### src/rtl/demux_sequencer.sv
// Serialises a 4-bit word onto a 1-to-4 demux (data/sel pair), holding each
// channel for HOLD_CYCLES tick-qualified cycles behind a valid/ready handshake.
`timescale 1ns/1ps

module demux_sequencer #(
   parameter int unsigned HOLD_CYCLES = 4
) (
   input  logic       clk,
   input  logic       rst,
   input  logic       tick,
   input  logic [3:0] word_in,
   input  logic       word_valid,
   output logic       word_ready,
   output logic       data,
   output logic [1:0] sel,
   output logic       busy,
   output logic       done
);

   localparam int unsigned CW = (HOLD_CYCLES > 1) ? $clog2(HOLD_CYCLES) : 1;
   localparam logic [CW-1:0] CNT_LAST = CW'(HOLD_CYCLES - 1);
   localparam logic [CW-1:0] CNT_ONE  = CW'(1);

   typedef enum logic {
      IDLE,
      SEND
   } state_t;

   state_t        state_q, state_d;
   logic [CW-1:0] cnt_q, cnt_d;
   logic [3:0]    word_q, word_d;
   logic [1:0]    sel_q, sel_d;
   logic          data_q, data_d;
   logic          word_ready_q, word_ready_d;
   logic          busy_q, busy_d;
   logic          done_q, done_d;

   always_comb begin
      state_d      = state_q;
      cnt_d        = cnt_q;
      word_d       = word_q;
      sel_d        = sel_q;
      data_d       = data_q;
      word_ready_d = word_ready_q;
      busy_d       = busy_q;
      done_d       = 1'b0;

      unique case (state_q)
         IDLE: begin
            if (word_valid && word_ready_q) begin
               state_d      = SEND;
               word_d       = word_in;
               sel_d        = 2'b00;
               data_d       = word_in[0];
               cnt_d        = '0;
               word_ready_d = 1'b0;
               busy_d       = 1'b1;
            end
         end
         SEND: begin
            if (tick) begin
               if (cnt_q != CNT_LAST) begin
                  cnt_d = cnt_q + CNT_ONE;
               end else if (sel_q != 2'b11) begin
                  // sel and data move together so the demux never pairs a new channel with a stale bit
                  cnt_d  = '0;
                  sel_d  = sel_q + 2'd1;
                  data_d = word_q[sel_q + 2'd1];
               end else begin
                  state_d      = IDLE;
                  done_d       = 1'b1;
                  word_ready_d = 1'b1;
                  busy_d       = 1'b0;
                  data_d       = 1'b0;
                  sel_d        = 2'b00;
                  cnt_d        = '0;
               end
            end
         end
         default: state_d = IDLE;
      endcase
   end

   always_ff @(posedge clk or posedge rst) begin
      if (rst) begin
         state_q      <= IDLE;
         cnt_q        <= '0;
         word_q       <= '0;
         sel_q        <= 2'b00;
         data_q       <= 1'b0;
         word_ready_q <= 1'b1;
         busy_q       <= 1'b0;
         done_q       <= 1'b0;
      end else begin
         state_q      <= state_d;
         cnt_q        <= cnt_d;
         word_q       <= word_d;
         sel_q        <= sel_d;
         data_q       <= data_d;
         word_ready_q <= word_ready_d;
         busy_q       <= busy_d;
         done_q       <= done_d;
      end
   end

   assign word_ready = word_ready_q;
   assign data       = data_q;
   assign sel        = sel_q;
   assign busy       = busy_q;
   assign done       = done_q;

endmodule
### config.mk
export PLATFORM = ihp-sg13g2
export DESIGN_NAME = demux_sequencer
export DESIGN_NICKNAME = d
export VERILOG_FILES = /design/src/rtl/demux_sequencer.sv
export SDC_FILE = /design/constraint.sdc
export NUM_CORES = 1
export LEC_CHECK = 0
export BUFFER_PORTS_ARGS = -buffer_cell sg13g2_buf_2
export CORE_AREA = 20 20 83 86
export DETAILED_ROUTE_END_ITERATION = 6
export DIE_AREA = 0 0 103 106
export SLEW_MARGIN = 20
export SYNTH_ARGS = -nofsm -noshare
export SYNTH_HDL_FRONTEND = slang
export SYNTH_SLANG_ARGS = --single-unit
### constraint.sdc
create_clock -name clk -period 0.9 [get_ports clk]
set_input_delay 0.27 -clock clk [delete_from_list [all_inputs] [get_ports clk]]
set_output_delay 0.27 -clock clk [all_outputs]
set_load 0.05 [all_outputs]
# [Yosys cells after proc, flatten, opt, wreduce, memory -nomap -nowiden]
# Index checks and enable logic that the tools add are counted.
[word_totals] reg_bits=13 latch_bits=0 mem_bits_rw=0 mem_bits_ro=0 out_inout_bits=6 n_memories=0
[classes] addsub=2 multipliers=0 div_mod_pow=0 magnitude_cmp=1 eq_ne=6 shift=0 n_mux=34 n_bitwise=1 n_reduce_logical=5
[ops] operator="$mux 1" n=21
[ops] operator="$mux 2" n=6
[ops] operator="$ne 2x2->1 const B" n=6
[ops] operator="$pmux 1 s2" n=4
[ops] operator="$pmux 2 s2" n=2
[ops] operator="$add 2x1->2 const B" n=2
[ops] operator="$reduce_and 2->1" n=2
[ops] operator="$reduce_and 4->1" n=1
[ops] operator="$lt 2x3->1 const B" n=1
[ops] operator="$reduce_and 3->1" n=1
[ops] operator="$bmux 1 s2" n=1
[ops] operator="$logic_and 1x1->1" n=1
[ops] operator="$not 1->1" n=1

# [Longest topological paths before layout]
# Gate-level depths: netlist of the first run.
[logic_depth] depth_word=7 mapped_depth=4 mapped_depth_nobuf=4

# [Worst setup path after synthesis of the first run]
# Ideal clock, no wire load.
[synth_path] kind="register to register" startpoint="register sel_q[1], in the netlist sel[1]" endpoint="register data_q, in the netlist data" setup_ns=0.119 arrival_time_ns=0.876 slack_ns=-0.096 path_stages_with_launch=5 period_less_slack_ns=0.996 path_cell_list="dfrbpq_1 mux2_1 a221oi_1 nor3_1 a21o_1"
[synth_via] elab_chain_cells=7 elab_cells_between_ends=8 classes_between="add/sub (1); eq/ne (1); mux (6)"
[synth_rtl] element="start: declaration" line_no="32" source="logic [1:0] sel_q, sel_d;"
[synth_rtl] element="start signal: assignment" line_no="98" source="sel_q <= sel_d;"
[synth_rtl] element="$add 2x1->2" line_no="68" source="data_d = word_q[sel_q + 2'd1];"
[synth_rtl] element="$bmux 1 s2" line_no="68"
[synth_rtl] element="$mux 1 (not written as such)" line_no="68"
[synth_rtl] element="$mux 1 *" line_no="64" source="end else if (sel_q != 2'b11) begin"
[synth_rtl] element="$mux 1 *" line_no="62" source="if (cnt_q != CNT_LAST) begin"
[synth_rtl] element="$mux 1 *" line_no="61" source="if (tick) begin"
[synth_rtl] element="$pmux 1 s2 *" line_no="48" source="unique case (state_q)"
[synth_rtl] element="end signal: assignment" line_no="99" source="data_q <= data_d;"
[synth_rtl] element="end: declaration" line_no="33" source="logic data_q, data_d;"
# Mark *: on every way between the ends. The rest lies on a longest branch, timed or not. The select of a mux whose other input is x is not followed.
# A chain may end at the register's enable or synchronous reset.

# [Worst setup path after layout of the first run]
[layout_path] startpoint="register word_ready_q, in the netlist word_ready" endpoint="output word_ready"
[layout_lines] element="start: declaration" line_no="34" source="logic word_ready_q, word_ready_d;"
[layout_lines] element="start signal: assignment" line_no="100" source="word_ready_q <= word_ready_d;"
[layout_lines] element="end: declaration" line_no="13" source="output logic word_ready,"
# No word-level cell between the ends.

==> results of run 1 <==
[synth_stat cells, types with 2 or more instances]
cell type / n
mux2_1: 4
nand3_1: 3
nand2_1: 6
inv_1: 5
dfrbpq_1: 12
o21ai_1: 4
nor2_1: 2
a21oi_1: 2
[cells by family after synthesis]
family | Yosys count | synth area share [%]
buffers and inverters | 5 | 2.852
flip-flops | 12 | 61.60
multiplexers | 4 | 7.605
AND/OR/NAND/NOR | 19 | 18.25
AO/OA/AOI/OAI | 9 | 9.692
[power by group through the flow]
stage / Combinational [uW] / Sequential (uW) / Clock [uW]
2_1_floorplan: 291 / 1220 / 0
3_3_place_gp: 595 / 1110 / 0
3_5_place_dp: 606 / 1110 / 0
4_1_cts: 613 / 1110 / 201
5_1_grt: 735 / 1130 / 223
6_report: 678 / 1110 / 197
[per-layer routing]
layer | up-vias | global-route usage (%) | part of all wire (%) | routed length, microns
Metal5 | - | 0 | 0 | 0
Metal4 | 0 | 0 | 0.21 | 4
Metal3 | 2 | 4.180 | 46 | 862
Metal2 | 195 | 6.069 | 54 | 1026
Metal1 | 241 | - | - | -
[path summary, 6_finish.rpt]
path,slack [ns],to,depth (start not counted)
min in group asynchronous,0.38,state_q$_DFF_PP0_,2
hold / removal,0.28,word_q[2]$_DFFE_PP0P_,2
setup reg to reg,0.06,sel[1]$_DFFE_PP0P_,4
setup / recovery,0.05,word_ready,2
hold reg to reg,0.30,cnt_q[0]$_DFFE_PP0P_,1
max in group asynchronous,0.34,cnt_q[1]$_DFFE_PP0P_,3
[flip-flops by register name, summed over array words and instances, names as in the netlist]
name and cells:
state_q 1, cnt_q 2, word_ready 1, busy 1, word_q 3, sel 2
done 1, data 1
[stage by stage]
step	setup slack, ns	TNS [ns]	total power (uW)	utilization [%]
after detailed placement	-0.08072	-0.3951	1717	30.96
after floorplan	0.01225	0	1510	-
after CTS	0.01624	0	1920	32.07
final	0.05440	0	1982	33.51
after global placement	-0.05295	-0.2302	1703	30.96
after global routing	-0.03022	-0.05737	2087	33.51
[worst max-delay path, cell delays in order, from the launching register on]
cell	delay, ns
dfrbpq_1	0.20
inv_1	0.09
buf_8	0.11
[timing repair]
item | CTS | global route
setup buffers | 0 | 4
endpoints found under the setup margin | 1 | 8
pin swaps | 0 | 1
gates resized for setup | 2 | 6
[layout make-up]
cell class / instances / area share, %
clock buffers: 4 / 2.726
multi-input cells: 32 / 26.83
repair buffers: 28 / 21.23
inverters: 5 / 2.152
flip-flops and latches: 12 / 47.06
==> results.cfg, run 1 <==
[cells_and_area]
instances_no_fill = 81
seqCellArea_sq_um = 595.1
layout_common_cells = buf_1 (15), buf_2 (13), dfrbpq_1 (8), nand2_1 (6), inv_1 (5)
n_antenna_cell = 0
finish.instance_area_sq_um = 1265
layout-drive-gt1-share_pct = 29.63
fillers = 255
final_nets = 90
mostFrequentLayoutCell = buf_1
multi_input_area_sq_um = 339.3
area_growth_pct = 32.51

[synth]
syn_area_sq_um = 954.4
yosysUniqueCellTypes = 19
yosys-top-cells-area = dfrbpq_1 (62%), mux2_1 (7.6%), nand2_1 (4.6%), o21ai_1 (3.8%), inv_1 (2.9%)
netlist.area_leader.share_pct = 61.60
yosys_warnings = 1
ys_seq_area_share_pct = 61.60
synth_top_flop_cell = dfrbpq_1
synth_cells = 49
yosysTopAreaCell = dfrbpq_1
ys_seq_elements = 12
avgSynthCellArea_sq_um = 19.48
synth_fp_nets = 57

[sta]
clock.fmax_ghz = 1.183
grt_setup_unrepaired = true
whs_ns = 0.2800
skew_ns = 0.003004
worst_slew_margin_rel_pct = 90.29
worst_slew_pin_slew_ns = 0.2435
drv_slew = 0
min_period_ns = 0.8456
hold_viol = 0
setup_viol = 0
drv_fanout = 0
fin_crit_sh_pct = 93.96

[power]
combPwrFrac_pct = 34.2
vdd_drop_max_uv = 9644
p_leak_uw = 0.1619
swShare_pct = 29.04
p_int_uw = 1406
seqPwrFrac_pct = 55.9
powerDensity_nw_per_um2 = 1567
power_switching_uw = 575.5
clkPwrFrac_pct = 9.9

[setup_path]
timing.critical_path.from = word_ready$_DFFE_PP1P_
arrival_ns = 0.58
r2r-start = cnt_q[0]$_DFFE_PP0P_
worstSetupStartpointType = flop
worst-setup-path-type = reg -> out
crit_fanout = 3
cp_data_required_time_ns = 0.63
endpoint_kind = primary output

[floorplan]
die-height_microns = 106
num_rows = 16
die_w_microns = 103
core_area_sq_um = 3774
dieArea_sq_um = 10920
tapCellCount = 0
pin_count = 14
initial_core_util_pct = 25.29

[clock_tree]
cts_sinks = 12
path_clk_slew_ns = 0.07
cts_tree = built
cts-root-buf = buf_2
cts_buffers = 3
cts_hold_buf = 0
clock_latency_ns = 0.18
ctsLongestPathBuffers = 2
ctsHtreeMaxLevel = 1

[route]
via_count = 438
vias_per_cell = 5.407
drc = 0
drtPass1Iterations = 3
routed_wl_mm = 1.893
drtAntennaViolNets = 0
drtIter0Drc = 16
wl_per_cell_microns = 23.37

[grt]
grt-ovfl-total = 0
grt_pass1_vias = 440
grt_first_pass_wirelength_mm = 2.815
antenna_found_initial = 0
track_usage_pct = 2.495
grt_max_degree = 9

[min_path]
min_path_type = in -> reg
min_from = word_in[2]

[job]
cap_violations = 0

[status]
outcome = complete, no violations

[placed_design]
placed_cells = 74
hpwl_mm = 1.411
numPortBuffers = 13
placed_area_sq_um = 1168
routabilityCongestion = 0.5045
(Power assumes the default switching activity.)
==> run 2, diff against run 1 <==
--- a/config.mk
+++ b/config.mk
@@ -7,8 +7,10 @@
 export LEC_CHECK = 0
 export BUFFER_PORTS_ARGS = -buffer_cell sg13g2_buf_2
 export CORE_AREA = 20 20 83 86
+export CTS_BUF_LIST = sg13g2_buf_16
 export DETAILED_ROUTE_END_ITERATION = 6
 export DIE_AREA = 0 0 103 106
+export HOLD_SLACK_MARGIN = 0.06
 export SLEW_MARGIN = 20
 export SYNTH_ARGS = -nofsm -noshare
 export SYNTH_HDL_FRONTEND = slang
==> run 2 against run 1 <==
Critical path type unchanged. Cell count did not move. Highest routed layer is now Metal3. Die area did not move. Worst hold slack improved by 0.025 ns. Register-to-register slack got worse by 0.02 ns. Final area rose by 6.6%. Critical endpoint is now sel[1]. Global-route usage barely moved.
==> results.cfg, run 2 (synthesis gave the netlist of run 1 again) <==
[placed_design]
routabilityCongestion = 0.5045
numPortBuffers = 13
placed_cells = 74
hpwl_mm = 1.411

[setup_path]
arrival_ns = 0.60
cp_data_required_time_ns = 0.63
worstSetupStartpointType = flop
crit_fanout = 6
max_stage_delay_ns = 0.18
endpoint_kind = primary output
cp_slowest_cell = dfrbpq_2
critPathBufInv = 2
critical_path.top_delay_family = buffers and inverters
worst-setup-path-type = reg -> out
path_cells = buf_1, buf_2

[cells_and_area]
final_nets = 90
n_antenna_cell = 0
largest-register = word_q
layout_common_cells = buf_1 (14), buf_2 (12), dfrbpq_1 (10), nand2_1 (6), inv_1 (6)
layout-drive-gt1-share_pct = 27.16
largest_reg_flops = 3
area_growth_pct = 41.25
fillers = 247
instances_no_fill = 81
mostFrequentLayoutCell = buf_1

[clock_tree]
path_clk_slew_ns = 0.02
clock_latency_ns = 0.12
ctsHtreeMaxLevel = 1
cts_hold_buf = 0
cts_buffers = 3
cts_sinks = 12
cts_tree = built
cts-root-buf = buf_16
ctsLongestPathBuffers = 2

[sta]
worst_slew_pin_slew_ns = 0.2322
grt_setup_unrepaired = true
setup_viol = 0
drv_fanout = 0
worst_slew_margin_rel_pct = 90.74
fin_crit_sh_pct = 96.32
drv_slew = 0
skew_ns = 0.0006092
clock.fmax_ghz = 1.154
hold_viol = 0
min_period_ns = 0.8669
whs_ns = 0.3050

[route]
vias_per_cell = 5.469
via_count = 443
wl_per_cell_microns = 22.30
drtPass1Iterations = 3
drtIter0Drc = 7
routed_wl_mm = 1.806
drc = 0
drtAntennaViolNets = 0

[floorplan]
pin_count = 14
die-height_microns = 106
dieArea_sq_um = 10920
core_area_sq_um = 3774
initial_core_util_pct = 25.29
tapCellCount = 0
num_rows = 16
die_w_microns = 103

[status]
outcome = complete, no violations

[grt]
grt_pass1_vias = 438
grt_max_degree = 9
grt-ovfl-total = 0
grt_first_pass_wirelength_mm = 2.779
antenna_found_initial = 0
track_usage_pct = 2.447

[power]
vdd_drop_max_uv = 14430
p_leak_uw = 0.1599
finalPower_uw = 2376
powerDensity_nw_per_um2 = 1762

[job]
cap_violations = 0

[min_path]
min_path_type = reg -> reg
[run 2: cell count changes in the layout (fill, tap and decap cells not counted), sizes merged]
| cell | delta |
|---|---|
| buf | -1 |
| inv | +1 |
[run 2: final timing paths]
path                                      end  slack [ns]  cells after the start            startpoint
max in group asynchronous  sel[0]$_DFFE_PP0P_        0.28                      3                   rst
hold / removal               busy$_DFFE_PP0P_        0.31                      2      busy$_DFFE_PP0P_
setup / recovery                       sel[1]        0.03                      2    sel[1]$_DFFE_PP0P_
min in group asynchronous   state_q$_DFF_PP0_        0.44                      2                   rst
hold reg to reg              busy$_DFFE_PP0P_        0.31                      2      busy$_DFFE_PP0P_
setup reg to reg           sel[1]$_DFFE_PP0P_        0.04                      4  cnt_q[0]$_DFFE_PP0P_
[run 2: routing by layer]
layer   global-route usage (%)  wire length (microns)  vias up
Metal1                       -                      -      240
Metal2                   5.977                    946      203
Metal3                   4.082                    859        0
Metal4                       0                      0        0
Metal5                       0                      0        -
[run 2: worst reg2reg max path, delay by kind of cell (launching register included)]
family / cells / stage delay (ns)
flops: 1 / 0.20
compound gates: 1 / 0.15
simple gates: 3 / 0.41
[run 2: what timing repair did]
item                                    4_1_cts  5_1_grt
hold endpoints to repair                      0        0
gates resized for setup                       0        2
endpoints found under the setup margin        0        6
setup buffers                                 0        4
[run 2: metrics by stage]
stage	cell area, sq um	setup slack, ns	utilization (%)	TNS [ns]
final	1348	0.03312	35.72	0
after global routing	1348	-0.03252	35.72	-0.04060
after CTS	1310	0.01566	34.71	0
after detailed placement	1168	-0.08072	30.96	-0.3951
after global placement	1168	-0.05295	30.96	-0.2302
after floorplan	956.2	0.01225	-	0
[run 2: layout make-up]
class / instances / area [sq um] / share of cell area [%]
multi-input combinational: 32 / 339.3 / 25.17
timing repair buffer: 28 / 248.6 / 18.44
sequential: 12 / 591.5 / 43.88
clock buffer: 3 / 136.1 / 10.09
inverter: 5 / 27.22 / 2.019
clock inverter: 1 / 5.443 / 0.4038
[run 2: power breakdown]
part | switching (uW) | internal (uW) | total (uW)
Sequential | 87.0 | 1020 | 1110
Clock | 160 | 488 | 648
Combinational | 358 | 262 | 621
